This design was run with modified .lib files in place of the original ASAP7 PDK's. Gate delays, capacitances and power were changed (see the excerpt below), so these are not the results of the original ASAP7. The PDK's .lef, .gds and wire RC files are unchanged.

[src/rtl/mc_pkg.sv]
`default_nettype none
// ============================================================================
// Module   : mc_pkg
// Brief    : Opcode/funct constants, FSM state codes and datapath select codes
//            shared by the multi-cycle control unit.
// Revision : 1.0  initial release
// ============================================================================
package mc_pkg;

    localparam logic [5:0] c_op_rtype = 6'b000000;
    localparam logic [5:0] c_op_ori   = 6'b001101;
    localparam logic [5:0] c_op_lw    = 6'b100011;
    localparam logic [5:0] c_op_sw    = 6'b101011;
    localparam logic [5:0] c_op_beq   = 6'b000100;
    localparam logic [5:0] c_op_lui   = 6'b001111;
    localparam logic [5:0] c_op_jal   = 6'b000011;

    localparam logic [5:0] c_fn_addu  = 6'b100001;
    localparam logic [5:0] c_fn_subu  = 6'b100011;
    localparam logic [5:0] c_fn_jr    = 6'b001000;

    localparam logic [2:0] c_s_fetch  = 3'd0;
    localparam logic [2:0] c_s_decode = 3'd1;
    localparam logic [2:0] c_s_exec   = 3'd2;
    localparam logic [2:0] c_s_mem    = 3'd3;
    localparam logic [2:0] c_s_wb     = 3'd4;

    // Bit positions of the one-hot instruction class vector
    localparam int c_cls_addu = 0;
    localparam int c_cls_subu = 1;
    localparam int c_cls_ori  = 2;
    localparam int c_cls_lui  = 3;
    localparam int c_cls_lw   = 4;
    localparam int c_cls_sw   = 5;
    localparam int c_cls_beq  = 6;
    localparam int c_cls_jal  = 7;
    localparam int c_cls_jr   = 8;
    localparam int c_cls_nop  = 9;
    localparam int c_cls_w    = 10;

    localparam logic [1:0] c_alu_add   = 2'b00;
    localparam logic [1:0] c_alu_sub   = 2'b01;
    localparam logic [1:0] c_alu_or    = 2'b10;
    localparam logic [1:0] c_alu_passb = 2'b11;

    localparam logic [1:0] c_ext_zero  = 2'b00;
    localparam logic [1:0] c_ext_sign  = 2'b01;
    localparam logic [1:0] c_ext_lui   = 2'b10;

    localparam logic [1:0] c_rd_rt     = 2'b00;
    localparam logic [1:0] c_rd_rd     = 2'b01;
    localparam logic [1:0] c_rd_ra     = 2'b10;

    localparam logic [1:0] c_pc_seq    = 2'b00;
    localparam logic [1:0] c_pc_br     = 2'b01;
    localparam logic [1:0] c_pc_jal    = 2'b10;
    localparam logic [1:0] c_pc_jr     = 2'b11;

    localparam logic [3:0] c_m2r_alu   = 4'd0;
    localparam logic [3:0] c_m2r_dm    = 4'd1;
    localparam logic [3:0] c_m2r_ext   = 4'd2;
    localparam logic [3:0] c_m2r_pc4   = 4'd3;

    typedef logic [c_cls_w-1:0] cls_t;

    typedef struct packed {
        logic       alusrc;
        logic [1:0] aluctrl;
        logic [1:0] extop;
    } alusel_t;

    // ALU operand/operation selects for the classes that use the ALU after DECODE
    function automatic alusel_t alu_sel(input cls_t cls);
        alusel_t r;
        r = '{alusrc: 1'b0, aluctrl: c_alu_add, extop: c_ext_zero};
        if (cls[c_cls_subu]) begin
            r.aluctrl = c_alu_sub;
        end else if (cls[c_cls_ori]) begin
            r.alusrc  = 1'b1;
            r.aluctrl = c_alu_or;
        end else if (cls[c_cls_lui]) begin
            r.alusrc  = 1'b1;
            r.aluctrl = c_alu_passb;
            r.extop   = c_ext_lui;
        end else if (cls[c_cls_lw] || cls[c_cls_sw]) begin
            r.alusrc  = 1'b1;
            r.extop   = c_ext_sign;
        end
        return r;
    endfunction

endpackage
`default_nettype wire

[src/rtl/mc_decode.sv]
`default_nettype none
// ============================================================================
// Module   : mc_decode
// Brief    : Combinational instruction decoder: one-hot class plus illegal.
// Revision : 1.0  initial release
// ============================================================================
module mc_decode
    import mc_pkg::*;
(
    input  logic [31:0] i_instr,
    output cls_t        o_cls,
    output logic        o_illegal
);

    logic [5:0] w_opcode;
    logic [5:0] w_funct;

    assign w_opcode = i_instr[31:26];
    assign w_funct  = i_instr[5:0];

    // Only the all-zero word is a nop; any other funct-0 R-type is undecoded
    always_comb begin
        o_cls     = '0;
        o_illegal = 1'b0;
        if (i_instr == 32'd0) begin
            o_cls[c_cls_nop] = 1'b1;
        end else begin
            case (w_opcode)
                c_op_rtype: begin
                    case (w_funct)
                        c_fn_addu: o_cls[c_cls_addu] = 1'b1;
                        c_fn_subu: o_cls[c_cls_subu] = 1'b1;
                        c_fn_jr:   o_cls[c_cls_jr]   = 1'b1;
                        default:   o_illegal         = 1'b1;
                    endcase
                end
                c_op_ori: o_cls[c_cls_ori] = 1'b1;
                c_op_lui: o_cls[c_cls_lui] = 1'b1;
                c_op_lw:  o_cls[c_cls_lw]  = 1'b1;
                c_op_sw:  o_cls[c_cls_sw]  = 1'b1;
                c_op_beq: o_cls[c_cls_beq] = 1'b1;
                c_op_jal: o_cls[c_cls_jal] = 1'b1;
                default:  o_illegal        = 1'b1;
            endcase
        end
    end

endmodule
`default_nettype wire

[src/rtl/mc_ctrl.sv]
`default_nettype none
// ============================================================================
// Module   : mc_ctrl
// Brief    : Multi-cycle control unit (FETCH/DECODE/EXEC/MEM/WB) with a
//            mem_req/mem_ack handshake and bounded memory wait.
//            Optional MC_CTRL_PERF_EN adds cycle/retire counters.
// Revision : 1.0  initial release
// ============================================================================
module mc_ctrl
    import mc_pkg::*;
#(
    parameter int MAX_WAIT = 15
) (
    input  logic        clk,
    input  logic        reset,
    input  logic [31:0] instr,
    input  logic        mem_ack,
    output logic        irwrite,
    output logic        cpc,
    output logic        isbeq,
    output logic [1:0]  cpcop,
    output logic        regwrite,
    output logic        memwrite,
    output logic        mem_req,
    output logic        alusrc,
    output logic [1:0]  aluctrl,
    output logic [1:0]  extop,
    output logic [1:0]  regdst,
    output logic [3:0]  memtoreg,
    output logic [2:0]  state,
    output logic        illegal,
    output logic        timeout
`ifdef MC_CTRL_PERF_EN
    ,
    output logic [31:0] cyc_cnt,
    output logic [31:0] ret_cnt
`endif
);

    localparam logic [3:0] c_wait_max  = 4'(MAX_WAIT);
    localparam logic [3:0] c_wait_last = 4'(MAX_WAIT - 1);

    logic [2:0] r_state;
    logic [2:0] w_state_next;
    logic [3:0] r_wait;
    logic       r_illegal;
    logic       r_timeout;
    cls_t       w_cls;
    logic       w_illegal;
    alusel_t    w_alu;
    logic       w_expire;
    logic       w_dec_done;

    mc_decode u_decode (
        .i_instr   (instr),
        .o_cls     (w_cls),
        .o_illegal (w_illegal)
    );

    assign w_alu      = alu_sel(w_cls);
    assign w_expire   = (r_wait == c_wait_last);
    assign w_dec_done = w_cls[c_cls_beq] | w_cls[c_cls_jal] | w_cls[c_cls_jr]
                      | w_cls[c_cls_nop] | w_illegal;

    assign state   = r_state;
    assign illegal = r_illegal;
    assign timeout = r_timeout;

    always_ff @(posedge clk or negedge reset) begin
        if (!reset) begin
            r_state <= c_s_fetch;
        end else begin
            r_state <= w_state_next;
        end
    end

    always_comb begin
        w_state_next = r_state;
        case (r_state)
            c_s_fetch:  w_state_next = c_s_decode;
            c_s_decode: w_state_next = w_dec_done ? c_s_fetch : c_s_exec;
            c_s_exec:   w_state_next = (w_cls[c_cls_lw] | w_cls[c_cls_sw]) ? c_s_mem : c_s_wb;
            c_s_mem: begin
                // An ack arriving on the expiry cycle still completes the access
                if (mem_ack) begin
                    w_state_next = w_cls[c_cls_lw] ? c_s_wb : c_s_fetch;
                end else if (w_expire) begin
                    w_state_next = c_s_fetch;
                end
            end
            c_s_wb:     w_state_next = c_s_fetch;
            default:    w_state_next = c_s_fetch;
        endcase
    end

    // Outputs are forced low while reset is held, independent of the clock
    always_comb begin
        irwrite  = 1'b0;
        cpc      = 1'b0;
        isbeq    = 1'b0;
        cpcop    = c_pc_seq;
        regwrite = 1'b0;
        memwrite = 1'b0;
        mem_req  = 1'b0;
        alusrc   = 1'b0;
        aluctrl  = c_alu_add;
        extop    = c_ext_zero;
        regdst   = c_rd_rt;
        memtoreg = c_m2r_alu;
        if (reset) begin
            case (r_state)
                c_s_fetch: begin
                    irwrite = 1'b1;
                    cpc     = 1'b1;
                    cpcop   = c_pc_seq;
                end
                c_s_decode: begin
                    if (w_cls[c_cls_jal]) begin
                        cpc      = 1'b1;
                        cpcop    = c_pc_jal;
                        regwrite = 1'b1;
                        regdst   = c_rd_ra;
                        memtoreg = c_m2r_pc4;
                    end else if (w_cls[c_cls_jr]) begin
                        cpc   = 1'b1;
                        cpcop = c_pc_jr;
                    end else if (w_cls[c_cls_beq]) begin
                        cpc     = 1'b1;
                        isbeq   = 1'b1;
                        cpcop   = c_pc_br;
                        aluctrl = c_alu_sub;
                    end
                end
                c_s_exec: begin
                    {alusrc, aluctrl, extop} = w_alu;
                end
                c_s_mem: begin
                    {alusrc, aluctrl, extop} = w_alu;
                    mem_req  = 1'b1;
                    memwrite = mem_ack & w_cls[c_cls_sw];
                end
                c_s_wb: begin
                    {alusrc, aluctrl, extop} = w_alu;
                    regwrite = 1'b1;
                    if (w_cls[c_cls_addu] | w_cls[c_cls_subu]) begin
                        regdst = c_rd_rd;
                    end
                    if (w_cls[c_cls_lui]) begin
                        memtoreg = c_m2r_ext;
                    end else if (w_cls[c_cls_lw]) begin
                        memtoreg = c_m2r_dm;
                    end
                end
                default: ;
            endcase
        end
    end

    always_ff @(posedge clk or negedge reset) begin
        if (!reset) begin
            r_wait <= 4'd0;
        end else if (r_state != c_s_mem) begin
            if (w_state_next == c_s_mem) begin
                r_wait <= 4'd0;
            end
        end else if (r_wait != c_wait_max) begin
            r_wait <= r_wait + 4'd1;
        end
    end

    always_ff @(posedge clk or negedge reset) begin
        if (!reset) begin
            r_illegal <= 1'b0;
            r_timeout <= 1'b0;
        end else begin
            r_illegal <= r_illegal | ((r_state == c_s_decode) & w_illegal);
            r_timeout <= r_timeout | ((r_state == c_s_mem) & ~mem_ack & w_expire);
        end
    end

`ifdef MC_CTRL_PERF_EN
    logic [31:0] r_cyc_cnt;
    logic [31:0] r_ret_cnt;

    assign cyc_cnt = r_cyc_cnt;
    assign ret_cnt = r_ret_cnt;

    always_ff @(posedge clk or negedge reset) begin
        if (!reset) begin
            r_cyc_cnt <= 32'd0;
            r_ret_cnt <= 32'd0;
        end else begin
            r_cyc_cnt <= r_cyc_cnt + 32'd1;
            if ((r_state != c_s_fetch) && (w_state_next == c_s_fetch)) begin
                r_ret_cnt <= r_ret_cnt + 32'd1;
            end
        end
    end
`endif

endmodule
`default_nettype wire

[config.mk]
export PLATFORM = asap7
export DESIGN_NAME = mc_ctrl
export DESIGN_NICKNAME = d
export VERILOG_FILES = /design/src/rtl/mc_pkg.sv /design/src/rtl/mc_decode.sv /design/src/rtl/mc_ctrl.sv
export SDC_FILE = /design/constraint.sdc
export NUM_CORES = 1
export LEC_CHECK = 0
export BC_NLDM_LIB_FILES = /design/modified/asap7sc7p5t_AO_RVT_FF_nldm_211120.lib /design/modified/asap7sc7p5t_INVBUF_RVT_FF_nldm_220122.lib /design/modified/asap7sc7p5t_OA_RVT_FF_nldm_211120.lib /design/modified/asap7sc7p5t_SIMPLE_RVT_FF_nldm_211120.lib /design/modified/asap7sc7p5t_SEQ_RVT_FF_nldm_220123.lib
export BUFFER_PORTS_ARGS = -buffer_cell BUFx2_ASAP7_75t_R
export CORE_AREA = 2 2 7.9 8.1
export CORNER = BC
export CTS_CLUSTER_SIZE = 24
export DETAILED_ROUTE_END_ITERATION = 10
export DIE_AREA = 0 0 9.9 10.1
export PLACE_DENSITY = 0.85
export SYNTH_ARGS = -nofsm -noshare
export SYNTH_HDL_FRONTEND = slang
export SYNTH_SLANG_ARGS = --single-unit
[constraint.sdc]
# times in ps, capacitances in fF
create_clock -name clk -period 290 [get_ports clk]
set_input_delay 43.5 -clock clk [delete_from_list [all_inputs] [get_ports clk]]
set_output_delay 43.5 -clock clk [all_outputs]
set_load 2 [all_outputs]
[asap7_excerpts/config.mk]
# Some lines of asap7/config.mk
# The design's config.mk overrides what is set with ?=.
export DONT_USE_CELLS          = *x1p*_ASAP7* *xp*_ASAP7*
export DONT_USE_CELLS          += SDF* ICG*
export MIN_ROUTING_LAYER       ?= M2
export MIN_CLK_ROUTING_LAYER   ?= M4
export MAX_ROUTING_LAYER       ?= M7
[asap7_excerpts/tech.lef]
# Some lines of asap7/lef/asap7_tech_1x_201209.lef
LAYER M2
  TYPE ROUTING ;
  DIRECTION HORIZONTAL ;
  WIDTH 0.018 ;
  PITCH 0.045 0.036 ;
END M2
LAYER M3
  TYPE ROUTING ;
  DIRECTION VERTICAL ;
  PITCH 0.036 ;
  WIDTH 0.018 ;
END M3
LAYER M4
  TYPE ROUTING ;
  DIRECTION HORIZONTAL ;
  PITCH 0.048 ;
  WIDTH 0.024 ;
END M4
LAYER M5
  TYPE ROUTING ;
  DIRECTION VERTICAL ;
  PITCH 0.048 ;
  WIDTH 0.024 ;
END M5
LAYER M6
  TYPE ROUTING ;
  DIRECTION HORIZONTAL ;
  PITCH 0.064 ;
  WIDTH 0.032 ;
END M6
LAYER M7
  TYPE ROUTING ;
  DIRECTION VERTICAL ;
  PITCH 0.064 ;
  WIDTH 0.032 ;
  TYPE ROUTING ;
  DIRECTION VERTICAL ;
END M7
# Some lines of asap7/lef/asap7sc7p5t_28_R_1x_220121a.lef
SITE asap7sc7p5t
  CLASS CORE ;
  SIZE 0.054 BY 0.270 ;
END asap7sc7p5t
[asap7_excerpts/setRC.tcl]
# Some lines of asap7/setRC.tcl
# kohm/um and fF/um, for estimates until the routed wires are extracted.
set_layer_rc -layer M2 -resistance 4.62311E-02 -capacitance 1.84542E-01
set_layer_rc -layer M3 -resistance 3.63251E-02 -capacitance 1.53955E-01
set_layer_rc -layer M4 -resistance 2.03083E-02 -capacitance 1.89434E-01
set_layer_rc -layer M5 -resistance 1.93005E-02 -capacitance 1.71593E-01
set_layer_rc -layer M6 -resistance 1.18619E-02 -capacitance 1.76146E-01
set_layer_rc -layer M7 -resistance 1.25311E-02 -capacitance 1.47030E-01
set_wire_rc -signal -resistance 3.23151E-02 -capacitance 1.73323E-01
set_wire_rc -clock -resistance 5.13971E-02 -capacitance 1.44549E-01
[asap7_excerpts/modified/cells.lib]
/* modified .lib (not the original values) */
/* An excerpt, not the whole library; the values are the modified ones that the flow read. It holds,
   for a selection of cell families, the type with the most instances after synthesis (run 1). It
   also covers part of the worst setup path after layout (run 1). Some of that path's arcs have
   their delay table, with only the index points near the path's slews and loads. Of an arc's
   conditions, only those that set its delay on the path are kept. Further tables are examples, with
   their first few index points only. All files have the units and conditions of the first.
   Everything else is left out. */
/* /design/modified/asap7sc7p5t_AO_RVT_FF_nldm_211120.lib (modified) */
library (asap7sc7p5t_AO_RVT_FF_nldm_211120) {
  delay_model : table_lookup;
  capacitive_load_unit (1,ff);
  leakage_power_unit : "1pW";
  time_unit : "1ps";
  voltage_unit : "1V";
  nom_voltage : 0.77;
  lu_table_template (delay_template_7x7_x1) {
    variable_1 : input_net_transition;
    variable_2 : total_output_net_capacitance;
  }
  cell (AO21x1_ASAP7_75t_R) {
    area : 0.08748;
    leakage_power () {
      value : 98.4181;
    }
    pin (Y) {
      direction : output;
      function : "(A1 * A2) + (B)";
      max_capacitance : 46.08;
    }
    pin (A1) {
      direction : input;
      capacitance : 0.551807;
      rise_capacitance : 0.551807;
      fall_capacitance : 0.544321;
    }
    pin (A2) {
      direction : input;
      capacitance : 0.564414;
      rise_capacitance : 0.564414;
      fall_capacitance : 0.564261;
    }
    pin (B) {
      direction : input;
      capacitance : 0.564672;
      rise_capacitance : 0.557868;
      fall_capacitance : 0.564672;
    }
  }
  cell (AO32x1_ASAP7_75t_R) {
    area : 0.11664;
    pin (Y) {
      direction : output;
      function : "(A1 * A2 * A3) + (B1 * B2)";
      max_capacitance : 46.08;
      timing () {
        related_pin : "A2";
        timing_sense : positive_unate;
        timing_type : combinational;
        when : "(A1 * A3 * B1 * !B2)";
        cell_fall (delay_template_7x7_x1) {
          index_1 ("20, 40");
          index_2 ("0.72, 1.44, 2.88");
          values ( \
            "34.1185, 37.6252, 43.4727", \
            "39.8448, 43.3994, 49.3734" \
          );
        }
      }
    }
    pin (A1) {
      direction : input;
      capacitance : 0.49478;
      rise_capacitance : 0.490419;
      fall_capacitance : 0.49478;
    }
    pin (A2) {
      direction : input;
      capacitance : 0.418066;
      rise_capacitance : 0.418066;
      fall_capacitance : 0.415085;
    }
    pin (A3) {
      direction : input;
      capacitance : 0.460529;
      rise_capacitance : 0.460529;
      fall_capacitance : 0.45731;
    }
    pin (B1) {
      direction : input;
      capacitance : 0.432459;
      rise_capacitance : 0.431792;
      fall_capacitance : 0.432459;
    }
    pin (B2) {
      direction : input;
      capacitance : 0.394349;
      rise_capacitance : 0.394349;
      fall_capacitance : 0.38978;
    }
  }
}
/* /design/modified/asap7sc7p5t_INVBUF_RVT_FF_nldm_220122.lib (modified) */
library (asap7sc7p5t_INVBUF_RVT_FF_nldm_211120) {
  lu_table_template (delay_template_7x7_x1) {
    variable_1 : input_net_transition;
    variable_2 : total_output_net_capacitance;
  }
  cell (BUFx2_ASAP7_75t_R) {
    area : 0.0729;
    leakage_power () {
      value : 131.338;
    }
    pin (Y) {
      direction : output;
      function : "A";
      max_capacitance : 92.16;
    }
    pin (A) {
      direction : input;
      capacitance : 0.496256;
      rise_capacitance : 0.496256;
      fall_capacitance : 0.495967;
    }
  }
  cell (BUFx3_ASAP7_75t_R) {
    area : 0.08748;
    pin (Y) {
      direction : output;
      function : "A";
      max_capacitance : 92.16;
      timing () {
        related_pin : "A";
        timing_sense : positive_unate;
        timing_type : combinational;
        cell_fall (delay_template_7x7_x1) {
          index_1 ("10, 20");
          index_2 ("1.44, 2.88");
          values ( \
            "15.8576, 17.7109", \
            "19.4045, 21.2535" \
          );
        }
      }
    }
    pin (A) {
      direction : input;
      capacitance : 0.596421;
      rise_capacitance : 0.596295;
      fall_capacitance : 0.596421;
    }
  }
  cell (BUFx4f_ASAP7_75t_R) {
    area : 0.11664;
    pin (Y) {
      direction : output;
      function : "A";
      max_capacitance : 184.32;
      timing () {
        related_pin : "A";
        timing_sense : positive_unate;
        timing_type : combinational;
        cell_fall (delay_template_7x7_x1) {
          index_1 ("5, 10, 20");
          index_2 ("2.88, 5.76");
          values ( \
            "14.742, 17.2571", \
            "16.6811, 19.2025", \
            "20.2007, 22.6716" \
          );
        }
      }
    }
    pin (A) {
      direction : input;
      capacitance : 0.937357;
      rise_capacitance : 0.937357;
      fall_capacitance : 0.936875;
    }
  }
  cell (INVx1_ASAP7_75t_R) {
    area : 0.04374;
    leakage_power () {
      value : 46.9673;
    }
    pin (Y) {
      direction : output;
      function : "!A";
      max_capacitance : 46.08;
      timing () {
        related_pin : "A";
        timing_sense : negative_unate;
        timing_type : combinational;
        cell_rise (delay_template_7x7_x1) {
          index_1 ("5, 10, 20");
          index_2 ("0.72, 1.44");
          values ( \
            "5.92027, 8.17137", \
            "7.60503, 10.0883", \
            "9.98929, 13.2878" \
          );
        }
      }
    }
    pin (A) {
      direction : input;
      capacitance : 0.587996;
      rise_capacitance : 0.587963;
      fall_capacitance : 0.587996;
    }
  }
}
/* /design/modified/asap7sc7p5t_OA_RVT_FF_nldm_211120.lib (modified) */
library (asap7sc7p5t_OA_RVT_FF_nldm_211120) {
  lu_table_template (delay_template_7x7_x1) {
    variable_1 : input_net_transition;
    variable_2 : total_output_net_capacitance;
  }
  cell (OAI21x1_ASAP7_75t_R) {
    area : 0.11664;
    leakage_power () {
      value : 100.732;
    }
    pin (Y) {
      direction : output;
      function : "(!A1 * !A2) + (!B)";
      max_capacitance : 46.08;
      timing () {
        related_pin : "A1";
        timing_sense : negative_unate;
        timing_type : combinational;
        cell_rise (delay_template_7x7_x1) {
          index_1 ("5, 10, 20");
          index_2 ("0.72, 1.44, 2.88");
          values ( \
            "8.9202, 11.1618, 15.499", \
            "10.6815, 12.888, 17.2384", \
            "13.621, 16.3502, 21.0103" \
          );
        }
      }
    }
    pin (A1) {
      direction : input;
      capacitance : 0.978976;
      rise_capacitance : 0.978976;
      fall_capacitance : 0.967687;
    }
    pin (A2) {
      direction : input;
      capacitance : 0.852347;
      rise_capacitance : 0.851312;
      fall_capacitance : 0.852347;
    }
    pin (B) {
      direction : input;
      capacitance : 1.08932;
      rise_capacitance : 1.08883;
      fall_capacitance : 1.08932;
    }
  }
}
/* /design/modified/asap7sc7p5t_SIMPLE_RVT_FF_nldm_211120.lib (modified) */
library (asap7sc7p5t_SIMPLE_RVT_FF_nldm_250407) {
  lu_table_template (delay_template_7x7) {
    variable_1 : input_net_transition;
    variable_2 : total_output_net_capacitance;
  }
  power_lut_template (power_template_7x7) {
    variable_1 : input_transition_time;
    variable_2 : total_output_net_capacitance;
  }
  cell (AND2x2_ASAP7_75t_R) {
    area : 0.08748;
    cell_leakage_power : 127.031;
    leakage_power () {
      value : 127.031;
    }
    pin (Y) {
      direction : output;
      function : "(A * B)";
      max_capacitance : 92.16;
      timing () {
        related_pin : "A";
        timing_sense : positive_unate;
        timing_type : combinational;
        cell_rise (delay_template_7x7) {
          index_1 ("5, 10");
          index_2 ("1.44, 2.88");
          values ( \
            "20.8169, 24.3814", \
            "22.2064, 25.7675" \
          );
        }
      }
      internal_power () {
        related_pin : "B";
        rise_power (power_template_7x7) {
          index_1 ("5, 10");
          index_2 ("1.44, 2.88, 5.76");
          values ( \
            "0.623672, 0.644499, 0.664545", \
            "0.614241, 0.632446, 0.65452" \
          );
        }
      }
    }
    pin (A) {
      direction : input;
      capacitance : 0.395869;
      rise_capacitance : 0.395869;
      fall_capacitance : 0.387965;
    }
    pin (B) {
      direction : input;
      capacitance : 0.403908;
      rise_capacitance : 0.403297;
      fall_capacitance : 0.403908;
    }
  }
  cell (NAND2x1_ASAP7_75t_R) {
    area : 0.08748;
    cell_leakage_power : 71.5623;
    leakage_power () {
      value : 71.5623;
    }
    pin (Y) {
      direction : output;
      function : "(!A) + (!B)";
      max_capacitance : 46.08;
      timing () {
        related_pin : "A";
        timing_sense : negative_unate;
        timing_type : combinational;
        cell_rise (delay_template_7x7) {
          index_1 ("5, 10");
          index_2 ("0.72, 1.44");
          values ( \
            "10.0814, 12.6844", \
            "12.2122, 14.8307" \
          );
        }
      }
    }
    pin (A) {
      direction : input;
      capacitance : 0.733706;
      rise_capacitance : 0.733706;
      fall_capacitance : 0.710811;
    }
    pin (B) {
      direction : input;
      capacitance : 0.734774;
      rise_capacitance : 0.733679;
      fall_capacitance : 0.734774;
    }
  }
  cell (NOR2x1_ASAP7_75t_R) {
    area : 0.08748;
    cell_leakage_power : 75.6903;
    leakage_power () {
      value : 75.6903;
    }
    pin (Y) {
      direction : output;
      function : "(!A * !B)";
      max_capacitance : 46.08;
      timing () {
        related_pin : "A";
        timing_sense : negative_unate;
        timing_type : combinational;
        cell_rise (delay_template_7x7) {
          index_1 ("5, 10");
          index_2 ("0.72, 1.44, 2.88");
          values ( \
            "6.52121, 8.33682, 11.8879", \
            "7.69256, 9.56612, 13.135" \
          );
        }
      }
    }
    pin (A) {
      direction : input;
      capacitance : 0.849763;
      rise_capacitance : 0.821145;
      fall_capacitance : 0.849763;
    }
    pin (B) {
      direction : input;
      capacitance : 0.861268;
      rise_capacitance : 0.861268;
      fall_capacitance : 0.859739;
    }
  }
  cell (OR3x1_ASAP7_75t_R) {
    area : 0.08748;
    cell_leakage_power : 108.482;
    leakage_power () {
      value : 108.482;
    }
    pin (Y) {
      direction : output;
      function : "(A) + (B) + (C)";
      max_capacitance : 46.08;
      internal_power () {
        related_pin : "C";
        rise_power (power_template_7x7) {
          index_1 ("5, 10");
          index_2 ("0.72, 1.44, 2.88");
          values ( \
            "0.274963, 0.283961, 0.291346", \
            "0.268118, 0.275273, 0.283748" \
          );
        }
      }
    }
    pin (A) {
      direction : input;
      capacitance : 0.588326;
      rise_capacitance : 0.588326;
      fall_capacitance : 0.58722;
    }
    pin (B) {
      direction : input;
      capacitance : 0.551868;
      rise_capacitance : 0.541314;
      fall_capacitance : 0.551868;
    }
    pin (C) {
      direction : input;
      capacitance : 0.581641;
      rise_capacitance : 0.569847;
      fall_capacitance : 0.581641;
    }
  }
  cell (OR4x1_ASAP7_75t_R) {
    area : 0.10206;
    pin (Y) {
      direction : output;
      function : "(A) + (B) + (C) + (D)";
      max_capacitance : 46.08;
      timing () {
        related_pin : "A";
        timing_sense : positive_unate;
        timing_type : combinational;
        cell_fall (delay_template_7x7) {
          index_1 ("10, 20, 40");
          index_2 ("1.44, 2.88, 5.76");
          values ( \
            "40.2358, 47.6128, 60.0459", \
            "44.4602, 51.8296, 64.273", \
            "52.2763, 59.7782, 72.3621" \
          );
        }
      }
      timing () {
        related_pin : "D";
        timing_sense : positive_unate;
        timing_type : combinational;
        cell_fall (delay_template_7x7) {
          index_1 ("10, 20, 40");
          index_2 ("0.72, 1.44");
          values ( \
            "41.2477, 45.7624", \
            "43.6124, 48.1395", \
            "47.3437, 51.9668" \
          );
        }
      }
    }
    pin (A) {
      direction : input;
      capacitance : 0.591237;
      rise_capacitance : 0.591237;
      fall_capacitance : 0.589842;
    }
    pin (B) {
      direction : input;
      capacitance : 0.552281;
      rise_capacitance : 0.54193;
      fall_capacitance : 0.552281;
    }
    pin (C) {
      direction : input;
      capacitance : 0.551101;
      rise_capacitance : 0.539699;
      fall_capacitance : 0.551101;
    }
    pin (D) {
      direction : input;
      capacitance : 0.567399;
      rise_capacitance : 0.555003;
      fall_capacitance : 0.567399;
    }
  }
  cell (OR5x1_ASAP7_75t_R) {
    area : 0.11664;
    pin (Y) {
      direction : output;
      function : "(A) + (B) + (C) + (D) + (E)";
      max_capacitance : 46.08;
      timing () {
        related_pin : "A";
        timing_sense : positive_unate;
        timing_type : combinational;
        cell_fall (delay_template_7x7) {
          index_1 ("10, 20, 40");
          index_2 ("0.72, 1.44, 2.88");
          values ( \
            "40.5377, 45.5331, 53.6197", \
            "44.4779, 49.4723, 57.5416", \
            "52.3203, 57.4044, 65.5051" \
          );
        }
      }
    }
    pin (A) {
      direction : input;
      capacitance : 0.510606;
      rise_capacitance : 0.510606;
      fall_capacitance : 0.508892;
    }
    pin (B) {
      direction : input;
      capacitance : 0.47023;
      rise_capacitance : 0.459976;
      fall_capacitance : 0.47023;
    }
    pin (C) {
      direction : input;
      capacitance : 0.468427;
      rise_capacitance : 0.457674;
      fall_capacitance : 0.468427;
    }
    pin (D) {
      direction : input;
      capacitance : 0.468792;
      rise_capacitance : 0.457205;
      fall_capacitance : 0.468792;
    }
    pin (E) {
      direction : input;
      capacitance : 0.505484;
      rise_capacitance : 0.493159;
      fall_capacitance : 0.505484;
    }
  }
  cell (TIEHIx1_ASAP7_75t_R) {
    area : 0.04374;
    cell_leakage_power : 0.830252;
    leakage_power () {
      value : 0.830252;
    }
    pin (H) {
      direction : output;
      function : "1";
    }
  }
}
/* /design/modified/asap7sc7p5t_SEQ_RVT_FF_nldm_220123.lib (modified) */
library (asap7sc7p5t_SEQ_RVT_FF_nldm_220123) {
  lu_table_template (delay_template_7x7) {
    variable_1 : input_net_transition;
    variable_2 : total_output_net_capacitance;
  }
  power_lut_template (passive_power_template_7x1) {
    variable_1 : input_transition_time;
  }
  cell (DFFASRHQNx1_ASAP7_75t_R) {
    area : 0.37908;
    leakage_power () {
      value : 244.059;
    }
    pin (QN) {
      direction : output;
      function : "IQN";
      max_capacitance : 46.08;
      timing () {
        related_pin : "CLK";
        timing_sense : non_unate;
        timing_type : rising_edge;
        cell_rise (delay_template_7x7) {
          index_1 ("5, 10, 20");
          index_2 ("0.72, 1.44, 2.88");
          values ( \
            "42.8549, 46.9519, 53.7143", \
            "44.6124, 48.7212, 55.4867", \
            "47.7535, 51.8627, 58.6277" \
          );
        }
      }
    }
    pin (CLK) {
      direction : input;
      capacitance : 0.382396;
      rise_capacitance : 0.382396;
      fall_capacitance : 0.382248;
      internal_power () {
        when : "(!D * !RESETN * !SETN * !QN)";
        rise_power (passive_power_template_7x1) {
          index_1 ("5, 10, 20");
          values ( \
            "0.26091, 0.257135, 0.253478" \
          );
        }
      }
    }
    pin (D) {
      direction : input;
      capacitance : 0.473806;
      rise_capacitance : 0.473806;
      fall_capacitance : 0.471588;
    }
    pin (RESETN) {
      direction : input;
      capacitance : 0.610211;
      rise_capacitance : 0.610211;
      fall_capacitance : 0.60823;
    }
    pin (SETN) {
      direction : input;
      capacitance : 0.88499;
      rise_capacitance : 0.883204;
      fall_capacitance : 0.88499;
    }
    ff (IQN,IQNN) {
      clear : "!SETN";
      clocked_on : "CLK";
      next_state : "!D";
      preset : "!RESETN";
    }
  }
}
(results with the modified .lib)
# Word level (Yosys, flattened, before mapping)
# Cells that the tools add are included.
# word_totals
regBits	9
inputBits	35
# classes
add_sub_neg	1
bitwise	13
n_eq_ne	18
n_mux	75
n_reduce_logical	9
# ops
operator	count
1-bit 2-to-1 mux	40
2-bit 2-to-1 mux	19
32-bit logical NOT	1
6-bit equality test, second input constant	4
6-bit by 4-bit equality test with 1-bit output, second input constant	3
3-bit 2-to-1 mux	5
4-bit 2-to-1 mux	3
2-bit one-hot mux with 2 select lines	3
3-bit one-hot mux with 4 select lines	1
3-bit by 2-bit equality test with 1-bit output, second input constant	3
9-bit 2-to-1 mux	1
1-bit bitwise OR	8
6-bit by 2-bit equality test with 1-bit output, second input constant	1
6-bit by 3-bit equality test with 1-bit output, second input constant	1
6-bit logical NOT	1
1-bit one-hot mux with 2 select lines	3
3-bit OR reduction	2
6-bit OR reduction	1
4-bit by 1-bit adder with 4-bit output, second input constant	1
1-bit AND	4
4-bit equality test, second input constant	1
4-bit != test, second input constant	1
3-bit by 1-bit equality test with 1-bit output, second input constant	1
3-bit equality test, second input constant	1
other kinds (7)	7

# Longest topological paths before layout
# Gate-level depths: netlist (run 1).
# depth
depth_word	13
mapped_depth	7
ltp_nobuf	5

# Hierarchy
# From an unflattened synthesis (run 1), not the netlist that was laid out.
# hier_totals
cells_unflattened	138
hier_area_um2	14.711
# modules_own_cells
module	instances	cells_each	area_each_um2
mc_ctrl	1	91	10.454
mc_decode	1	47	4.257

# Worst setup path after synthesis (run 1)
# No wires, ideal clock.
# synth_path
kind	in2out
start	input instr[6]
end	output memtoreg[0]
n_path_buf	0
arrival_time_ps	263.7
path_slack_ps	-17.2
path_stages	5
cell_sequence	OR4x1 -> OR5x1 -> OR4x1 -> OR4x1 -> AO32x1
# synth_via
elab_chain_cells	6
elab_cells_between_ends	7
cone_classes	mux (6); reduce/logical (1)
# synth_rtl
item	line	rtl
start, declared	mc_ctrl.sv:16	input logic [31:0] instr,
32-bit logical NOT *	mc_decode.sv:25	if (i_instr == 32'd0) begin
9-bit 2-to-1 mux *	mc_decode.sv:25	
1-bit 2-to-1 mux	mc_ctrl.sv:150	end else if (w_cls[c_cls_lw]) begin
2-bit 2-to-1 mux	mc_ctrl.sv:148	if (w_cls[c_cls_lui]) begin
2-bit one-hot mux with 2 select lines *	mc_ctrl.sv:111	case (r_state)
2-bit 2-to-1 mux *	mc_ctrl.sv:110	if (reset) begin
end, declared	mc_ctrl.sv:29	output logic [3:0] memtoreg,
# Mark *: on every way between the ends. The rest lies on a longest branch, timed or not.

# Worst setup path in the final report (run 1)
# layout_path
start	input instr[21]
end	output memtoreg[0]
# Same word-level chain as after synthesis.

# Use of the excerpt's cells after synthesis (run 1)
# synth_cells_by_type
lib_cell	count	total_area_um2
AND2x2	13	1.137
INVx1	12	0.525
OR3x1	10	0.875
DFFASRHQNx1	9	3.412
AO21x1	9	0.787
BUFx2	9	0.656
OR4x1	8	0.816
NAND2x1	5	0.437
AO32x1	3	0.350
OAI21x1	3	0.350
NOR2x1	3	0.262
OR5x1	1	0.117
TIEHIx1	1	0.044
other types (14)	33	3.805
all cells	119	13.574

# Cell delays on the worst setup path of the routed design (run 1)
# Loads are pin plus wire capacitance. Wire resistance can move a delay away from a plain table lookup.
# layout_path_start
kind	in2out
port_arrival_ps	43.5
# layout_path_arcs
lib_cell	pins	edge_in_out	wire_delay_in_ps	input_transition_ps	output_load_fF	cell_delay_ps	out_arrival_ps
BUFx4f	A->Y	fall->fall	0.1	0.2	0.75	11.0	54.6
OR4x1	C->Y	fall->fall	0.1	4.9	0.61	38.5	93.2
OR5x1	A->Y	fall->fall	0.0	14.3	0.77	42.6	135.8
OR4x1	D->Y	fall->fall	0.1	17.9	0.65	42.7	178.5
OR4x1	A->Y	fall->fall	0.0	14.7	1.56	42.8	221.4
AO32x1	A2->Y	fall->fall	0.1	22.7	0.88	35.7	257.1
BUFx3	A->Y	fall->fall	0.1	13.6	2.39	18.3	275.5
# layout_path_end
arrival_time_ps	275.8
required_time_ps	246.5
path_slack_ps	-29.3

(results with the modified .lib)
==> impl_metrics.py, run 1 <==
metrics = {
    "placement": {
        "place_congestion": 0.539,
        "io_buffers": 56,
        "hpwl_um": 367,
    },
    "drt": {
        "drt_pass1_iterations": 2,
        "num_vias": 1411,
        "totalWireLength_um": 426,
        "drc": 0,
        "viasPerCell": 5.95,
        "wl_m3_um": 173,
        "route.m4.wl_um": 100,
        "drt-m2-wl_um": 141,
        "drt_iter0_markers": 53,
        "avgRoutedWirePerCell_um": 1.80,
        "antenna_violating_nets_post_route": 0,
    },
    "synthesis": {
        "syn_area_per_cell_um2": 0.114,
        "synth_cell_types": 27,
        "synth.area.top_cells": "DFFASRHQNx1, AND2x2, OR3x1",
        "synth_ff_type": "DFFASRHQNx1",
        "synth_area_leader_cell": "DFFASRHQNx1",
        "synthCells": 119,
        "ys_warn_count": 1,
        "synth_area_um2": 13.6,
        "async_flop_share": 1.00,
        "yosysTopAreaCellShare": 0.251,
        "yosysSeqAreaShare": 0.251,
        "synth-seq-cells": 9,
    },
    "power_and_ir_drop": {
        "power_density_mw_per_mm2": 8650,
        "leakage_uw": 0.0179,
        "peakVddDrop_mv": 5.63,
    },
    "timing": {
        "setup_slack_ps": -29.3,
        "fmax_ghz": 3.13,
        "period_share": 1.10,
        "tns_ps": -58.3,
        "clock_skew_ps": 1.34,
        "finalHoldViolCount": 0,
        "worst_pin_slew_ps": 47.8,
        "relSlewSlack": 0.850,
        "slew_viol_final": 0,
        "hold_slack_ps": 20.2,
        "setup_viol": 2,
        "rsz0062_at_grt": "yes",
        "period_minus_slack_ps": 319,
    },
    "status": {
        "status": "finished, violations left",
        "violations": "negative setup slack",
    },
    "finish": {
        "final_util": 0.594,
        "drive_above_1_share": 0.513,
        "diodes": 0,
        "areaGrowthSynthToFinish_pct": 51.6,
        "nets": 229,
        "fill_cells": 202,
    },
    "floorplanning": {
        "core-area_um2": 34.6,
        "dieWidth_um": 9.90,
        "start_util": 0.392,
        "num_io_pins": 59,
        "dieArea_um2": 100,
        "fp.dieH_um": 10.1,
        "rows": 22,
    },
    "setup_path": {
        "crit_required_ps": 247,
        "crit_family": "simple AND/OR/NAND/NOR gates",
        "crit_top_cell": "OR4x1",
        "critPathKind": "input pin to primary output",
        "worstPathMaxFanout": 2,
        "setup.worst_path.start_class": "input pin",
        "arrival_ps": 276,
        "cp-end-kind": "primary output",
        "slowest_delay_ps": 43,
        "crit_path_top_delay_cell": "OR4x1",
        "path_buf_inv": 2,
        "crit_chain": "BUFx4f -> OR4x1 -> OR5x1 -> OR4x1 -> OR4x1 -> AO32x1 -> BUFx3",
    },
    "run": {
        "drv_cap": 0,
    },
    "clocking": {
        "cts_inserted_buffers": 3,
        "path_clk_slew_ps": 13,
        "insertion_delay_ps": 31,
        "cts_root_buf": "BUFx2",
        "h-tree-depth": 1,
        "ctsLongestPathBuffers": 2,
        "cts_tree": "built",
        "cts_hold_buffers": 0,
        "cts.sinks": 9,
    },
    "worst_hold_path": {
        "hold_path_class": "input pin to async pin",
    },
    "global_route": {
        "grt_overflow": 0,
        "grt_pass1_vias": 1345,
        "grt_pass1_wl_um": 645,
        "grt_usage": 0.0506,
        "grt_max_degree": 15,
    },
}
worst paths after layout:
kind / startpoint / slack (ps) / end / cells after the start
max reg2reg: r_wait[1]$_DFFE_PN0P_ / 57 / r_wait[1]$_DFFE_PN0P_ / 5
min reg2reg: timeout$_DFF_PN0_ / 44 / timeout$_DFF_PN0_ / 1
max in group asynchronous: reset / 256 / r_wait[0]$_DFFE_PN0P_ / 2
max: instr[21] / -29 / memtoreg[0] / 7
min in group clk: mem_ack / 35 / state[2]$_DFF_PN0_ / 2
min: reset / 20 / illegal$_DFF_PN0_ / 2
report_power, final:
group / total (uW) / internal (uW) / switching (uW) / leakage, uW
clock network: 30.1 / 16.5 / 13.6 / 0.000263
logic: 96.8 / 53.0 / 43.8 / 0.0163
registers: 51.0 / 40.1 / 11.0 / 0.00129
total: 178 / 110 / 68.3 / 0.0179
layout by cell type (no fill, tap or decap), types with 2 or more instances in the layout:
cell type,count
AND5x1,3
TIELOx1,2
INVx1,12
NOR2x1,3
OR2x2,5
AO21x1,9
TIEHIx1,9
BUFx2,52
OAI21x1,3
NAND2x1,5
NOR3x1,2
BUFx3,17
OR4x1,8
AND2x2,13
AND4x1,4
AND3x1,8
OA21x2,3
OR3x1,10
BUFx6f,4
AO32x1,3
DFFASRHQNx1,9
logic make-up (layout without fill, tap and decap cells):
logic type,count (synthesis),after routing,synth area share
flops,9,9,0.251
other cells,2,11,0.00644
compound gates,25,25,0.223
simple gates,62,62,0.432
buf+inv,21,86,0.0870
registers in the layout, summed over array words and instances (netlist names):
name	count
illegal	1
state	3
r_wait	4
timeout	1
per-stage QoR:
step | area, um^2 | power, uW | std cells | setup WS [ps]
floorplan | 14.0 | 115 | 128 | -16.6
global placement | 19.6 | 145 | 229 | -35.2
detailed placement | 19.6 | 146 | 229 | -40.3
CTS | 20.2 | 177 | 235 | -35.4
global route | 20.6 | 185 | 237 | -34.7
finish | 20.6 | 178 | 237 | -29.3
repair_timing:
action	4_1_cts	5_1_grt
gates cloned	0	0
gates resized for setup	11	6
pin swaps	5	5
setup endpoints to repair	2	4
setup buffers	2	2
metal layers:
metal | global-route usage | share of wire | vias up
M2 | 0.0852 | 0.33 | 726
M5 | 0.0121 | 0.026 | 0
M7 | 0 | 0 | -
M1 | - | - | 563
M3 | 0.0875 | 0.41 | 105
M4 | 0.0680 | 0.23 | 17
M6 | 0 | 0 | 0
cell usage after synthesis, types with 2 or more instances:
cell and instances:
AND2x2 13, INVx1 12, OR3x1 10, AO21x1 9, BUFx2 9, DFFASRHQNx1 9
AND3x1 8, OR4x1 8, NAND2x1 5, OR2x2 5, AND4x1 4, AND5x1 3
AO32x1 3, NOR2x1 3, OA21x2 3, OAI21x1 3, NOR3x1 2
cell type report:
class	instances	area (um^2)	area share
multi-input cells	87	8.89	0.432
flip-flops and latches	9	3.41	0.166
inverters	12	0.525	0.0255
clock buffers	4	0.292	0.0142
repair buffers	70	5.69	0.276
well taps	44	1.28	0.0624
tie cells	11	0.481	0.0234
No activity file was read; power rests on OpenSTA's default activity.
==> run 2: changes to the inputs <==
--- a/config.mk
+++ b/config.mk
@@ -7,12 +7,12 @@
 export LEC_CHECK = 0
 export BC_NLDM_LIB_FILES = /design/modified/asap7sc7p5t_AO_RVT_FF_nldm_211120.lib /design/modified/asap7sc7p5t_INVBUF_RVT_FF_nldm_220122.lib /design/modified/asap7sc7p5t_OA_RVT_FF_nldm_211120.lib /design/modified/asap7sc7p5t_SIMPLE_RVT_FF_nldm_211120.lib /design/modified/asap7sc7p5t_SEQ_RVT_FF_nldm_220123.lib
 export BUFFER_PORTS_ARGS = -buffer_cell BUFx2_ASAP7_75t_R
-export CORE_AREA = 2 2 7.9 8.1
+export CORE_AREA = 1 1 6.9 7.1
 export CORNER = BC
 export CTS_CLUSTER_SIZE = 24
 export DETAILED_ROUTE_END_ITERATION = 10
-export DIE_AREA = 0 0 9.9 10.1
-export PLACE_DENSITY = 0.85
+export DIE_AREA = 0 0 7.9 8.1
+export PLACE_DENSITY = 0.75
 export SYNTH_ARGS = -nofsm -noshare
 export SYNTH_HDL_FRONTEND = slang
 export SYNTH_SLANG_ARGS = --single-unit
(results with the modified .lib)
==> impl_metrics.py, run 2 (synthesis gave the netlist of run 1 again) <==
metrics = {
    "timing": {
        "slew_viol_final": 0,
        "hold_slack_ps": 18.9,
        "finalHoldViolCount": 0,
        "tns_ps": -58.1,
        "period_minus_slack_ps": 319,
        "setup_viol": 2,
        "setup_slack_ps": -29.4,
        "worst_pin_slew_ps": 42.9,
        "rsz0062_at_grt": "yes",
        "clock_skew_ps": 1.31,
        "fmax_ghz": 3.13,
        "relSlewSlack": 0.866,
        "period_share": 1.10,
    },
    "floorplanning": {
        "rows": 22,
        "dieArea_um2": 64.0,
        "num_io_pins": 59,
        "fp.dieH_um": 8.10,
        "dieWidth_um": 7.90,
        "core-area_um2": 34.6,
        "start_util": 0.392,
    },
    "power_and_ir_drop": {
        "total_power_uw": 175,
        "p_seq_frac": 0.309,
        "p_int_uw": 107,
        "power.clock.fraction": 0.173,
        "power_density_mw_per_mm2": 8490,
        "swShare": 0.387,
        "switchingPower_uw": 67.6,
        "p_comb_frac": 0.518,
        "leakage_uw": 0.0180,
        "peakVddDrop_mv": 5.38,
    },
    "clocking": {
        "cts.sinks": 9,
        "path_clk_slew_ps": 13,
        "ctsLongestPathBuffers": 2,
        "cts_inserted_buffers": 3,
        "insertion_delay_ps": 32,
        "cts_tree": "built",
        "h-tree-depth": 1,
        "cts_root_buf": "BUFx2",
    },
    "status": {
        "violations": "negative setup slack",
        "status": "finished, violations left",
    },
    "run": {
        "drv_cap": 0,
    },
    "drt": {
        "avgRoutedWirePerCell_um": 1.55,
        "antenna_violating_nets_post_route": 0,
        "viasPerCell": 6.03,
        "drc": 0,
        "num_vias": 1435,
        "drt_iter0_markers": 3,
        "totalWireLength_um": 369,
        "drt_pass1_iterations": 2,
    },
    "global_route": {
        "grt_max_degree": 15,
        "grt_pass1_vias": 1456,
        "grt_usage": 0.0732,
        "grt_overflow": 0,
        "grt_pass1_wl_um": 599,
    },
    "finish": {
        "layout_common_cells": "BUFx2, BUFx3, INVx1, AND2x2, OR3x1",
        "largest_register": "r_wait",
        "largest_reg_flops": 4,
        "drive_above_1_share": 0.521,
        "final_area_um2": 20.6,
        "final_common_cell": "BUFx2",
        "nets": 230,
        "fill_cells": 207,
        "diodes": 0,
        "areaGrowthSynthToFinish_pct": 51.6,
    },
    "setup_path": {
        "critPathKind": "input pin to primary output",
        "cp-end-kind": "primary output",
        "r2r_setup_slack_ps": 58,
        "arrival_ps": 276,
        "worstPathMaxFanout": 2,
        "crit_required_ps": 247,
        "setup.worst_path.start_class": "input pin",
    },
    "placement": {
        "place_ws_ps": -41.2,
        "place_area_um2": 19.6,
        "place_congestion": 0.517,
        "hpwl_um": 308,
        "io_buffers": 56,
    },
    "worst_hold_path": {
        "hold_path_class": "input pin to async pin",
    },
}
## run 2: cell count changes in the layout (fill, tap and decap cells not counted)
cell,change
BUFx3,+3
BUFx6f,-2
AND2x2,-1
AND2x4,+1
AND4x1,-1
AND4x2,+1
BUFx2,+1
BUFx4f,-1
## run 2: per-stage QoR
step / utilization / instances
4_1_cts: 0.587 / 236
6_report: 0.594 / 238
3_5_place_dp: 0.564 / 229
2_1_floorplan: - / 128
3_3_place_gp: 0.564 / 229
5_1_grt: 0.594 / 238
## run 2: timing repair
action | CTS | global route
pin swaps | 5 | 5
setup buffers | 3 | 2
endpoints found under the setup margin | 2 | 4
resized for setup | 11 | 2
hold endpoints to repair | 0 | 0
hold buffers | 0 | 0
## run 2: power groups by stage
stage / sequential (uW) / clock, uW / combinational [uW]
after global placement: 54.7 / 0 / 86.3
after detailed placement: 54.9 / 0 / 87.2
after CTS: 54.4 / 30.6 / 88.5
after global routing: 55.1 / 31.9 / 94.9
final: 54.0 / 30.3 / 90.5
after floorplan: 52.1 / 0 / 63.1
## run 2: layer usage
layer  share of wire  up-vias  wire [um]  GRT usage
M1                 -      565          -          -
M2              0.31      718        116      0.140
M3              0.45      111        165      0.135
M4              0.13       41         47     0.0384
M5              0.11        0         39     0.0501
M6                 0        0          0          0
M7                 0        -          0          0
## run 2: path summary, 6_finish.rpt
path,from,endpoint,depth (start not counted)
setup / recovery,instr[6],regdst[0],8
hold / removal,reset,r_wait[2]$_DFFE_PN0P_,2
setup reg to reg,r_wait[1]$_DFFE_PN0P_,r_wait[1]$_DFFE_PN0P_,5
hold reg to reg,timeout$_DFF_PN0_,timeout$_DFF_PN0_,1
max in group asynchronous,reset,r_wait[0]$_DFFE_PN0P_,2
min in group clk,mem_ack,state[2]$_DFF_PN0_,2
## run 2: layout make-up
type	count	area [um^2]	share of cell area
tie	11	0.481	0.0234
timing repair buffer	71	5.61	0.273
clock buffer	4	0.292	0.0142
sequential	9	3.41	0.166
tap	44	1.28	0.0624
multi-input combinational	87	8.97	0.436
inverter	12	0.525	0.0255
## run 2: worst max-delay path: stages
cell    delay [ps]
BUFx3           11
OR4x1           40
OR5x1           42
OR4x1           42
OR4x1           43
BUFx3           20
AND3x1          16
BUFx3           17
==> run 3: changes to the inputs <==
--- a/config.mk
+++ b/config.mk
@@ -13,6 +13,7 @@
 export DETAILED_ROUTE_END_ITERATION = 10
 export DIE_AREA = 0 0 7.9 8.1
 export PLACE_DENSITY = 0.75
+export SKIP_CTS_REPAIR_TIMING = 1
 export SYNTH_ARGS = -nofsm -noshare
 export SYNTH_HDL_FRONTEND = slang
 export SYNTH_SLANG_ARGS = --single-unit
==> constraint.sdc (replaced) <==
# times in ps, capacitances in fF
create_clock -name clk -period 261 [get_ports clk]
set_input_delay 39.15 -clock clk [delete_from_list [all_inputs] [get_ports clk]]
set_output_delay 39.15 -clock clk [all_outputs]
set_load 2 [all_outputs]
(results with the modified .lib)
==> impl_metrics.py, run 3 (synthesis gave the netlist of run 1 again) <==
metrics = {
    "timing": {
        "relSlewSlack": 0.856,
        "rsz0062_at_grt": "yes",
        "tns_ps": -106,
        "hold_slack_ps": 15.6,
        "period_share": 1.24,
        "finalHoldViolCount": 0,
        "slew_viol_final": 0,
        "fmax_ghz": 3.10,
        "period_minus_slack_ps": 323,
        "clock_skew_ps": 1.58,
        "setup_slack_ps": -61.9,
        "setup_viol": 2,
        "worst_pin_slew_ps": 46.0,
    },
    "clocking": {
        "cts.sinks": 9,
        "path_clk_slew_ps": 12,
        "cts_inserted_buffers": 3,
        "h-tree-depth": 1,
        "insertion_delay_ps": 32,
        "cts_tree": "built",
        "ctsLongestPathBuffers": 2,
        "cts_root_buf": "BUFx2",
    },
    "floorplanning": {
        "fp.dieH_um": 8.10,
        "rows": 22,
        "num_io_pins": 59,
        "dieWidth_um": 7.90,
        "core-area_um2": 34.6,
        "dieArea_um2": 64.0,
        "start_util": 0.392,
    },
    "placement": {
        "io_buffers": 56,
        "place_ws_ps": -60.9,
        "hpwl_um": 315,
        "place_congestion": 0.517,
        "place_area_um2": 19.8,
    },
    "global_route": {
        "grt_max_degree": 15,
        "grt_pass1_vias": 1451,
        "grt_pass1_wl_um": 585,
        "grt_overflow": 0,
        "grt_usage": 0.0706,
    },
    "finish": {
        "final_common_cell": "BUFx2",
        "nets": 234,
        "largest_register": "r_wait",
        "largest_reg_flops": 4,
        "drive_above_1_share": 0.540,
        "areaGrowthSynthToFinish_pct": 55.2,
        "fill_cells": 207,
        "final_area_um2": 21.1,
        "diodes": 0,
        "layout_common_cells": "BUFx2, BUFx3, INVx1, OR3x1, AND2x2",
    },
    "setup_path": {
        "cp-end-kind": "primary output",
        "crit_required_ps": 222,
        "arrival_ps": 284,
        "r2r_cells": 5,
        "setup.worst_path.start_class": "input pin",
        "worstPathMaxFanout": 3,
        "critPathKind": "input pin to primary output",
        "r2r_setup_slack_ps": 30,
    },
    "drt": {
        "num_vias": 1431,
        "wl_m3_um": 173,
        "viasPerCell": 5.91,
        "drt-m2-wl_um": 116,
        "drt_pass1_iterations": 2,
        "drc": 0,
        "avgRoutedWirePerCell_um": 1.53,
        "totalWireLength_um": 370,
        "route.m4.wl_um": 48,
        "drt_iter0_markers": 6,
        "antenna_violating_nets_post_route": 0,
    },
    "power_and_ir_drop": {
        "peakVddDrop_mv": 6.77,
        "power_density_mw_per_mm2": 9880,
        "leakage_uw": 0.0187,
    },
    "status": {
        "status": "finished, violations left",
        "violations": "negative setup slack",
    },
    "run": {
        "drv_cap": 0,
    },
    "worst_hold_path": {
        "hold_path_class": "input pin to async pin",
    },
}
-- run 3: cell types whose count changed in the layout (fill, tap and decap cells not counted) --
| cell | before | now |
|---|---|---|
| AND2x2 | 12 | 10 |
| INVx2 | 0 | 2 |
| BUFx3 | 20 | 24 |
| AND2x4 | 1 | 3 |
| INVx1 | 12 | 10 |
-- run 3: critical path, stage by stage --
cell and delay [ps]:
BUFx6f 11, OR4x1 45, OR3x1 40, OR4x1 42, OR4x1 49, AO32x1 39
BUFx3 18
-- run 3: power breakdown --
part | internal (uW) | leakage, uW | switching [uW]
Combinational | 65.8 | 0.0172 | 52.2
Clock | 18.3 | 0.000263 | 15.1
Sequential | 44.6 | 0.00129 | 12.0
Total | 129 | 0.0187 | 79.4
-- run 3: cell type report --
type | count | area (um^2) | share of cell area
flip-flops and latches | 9 | 3.41 | 0.162
tie cells | 11 | 0.481 | 0.0228
multi-input cells | 87 | 9.08 | 0.431
inverters | 12 | 0.554 | 0.0263
well taps | 44 | 1.28 | 0.0609
clock buffers | 4 | 0.292 | 0.0138
repair buffers | 75 | 5.96 | 0.283
-- run 3: worst paths after layout --
| path | endpoint | start |
|---|---|---|
| worst min register to register | timeout$_DFF_PN0_ | timeout$_DFF_PN0_ |
| worst max-delay path | memtoreg[0] | instr[27] |
| min in group clk | state[2]$_DFF_PN0_ | mem_ack |
| max in group asynchronous | state[2]$_DFF_PN0_ | reset |
| worst min-delay path | r_wait[2]$_DFFE_PN0P_ | reset |
| worst max register to register | r_wait[1]$_DFFE_PN0P_ | r_wait[1]$_DFFE_PN0P_ |
-- run 3: layer usage --
layer  vias to the layer above  global-route usage  share of wire
M1                         573                   -              -
M2                         718               0.133           0.31
M3                         107               0.136           0.47
M4                          33              0.0377           0.13
M5                           0              0.0428          0.086
M6                           0                   0              0
M7                           -                   0              0
-- run 3: stage by stage --
step            util  total power [uW]  instances
2_1_floorplan      -               128        128
3_3_place_gp   0.572               162        232
3_5_place_dp   0.572               164        232
4_1_cts        0.580               198        236
5_1_grt        0.608               218        242
6_report       0.608               208        242
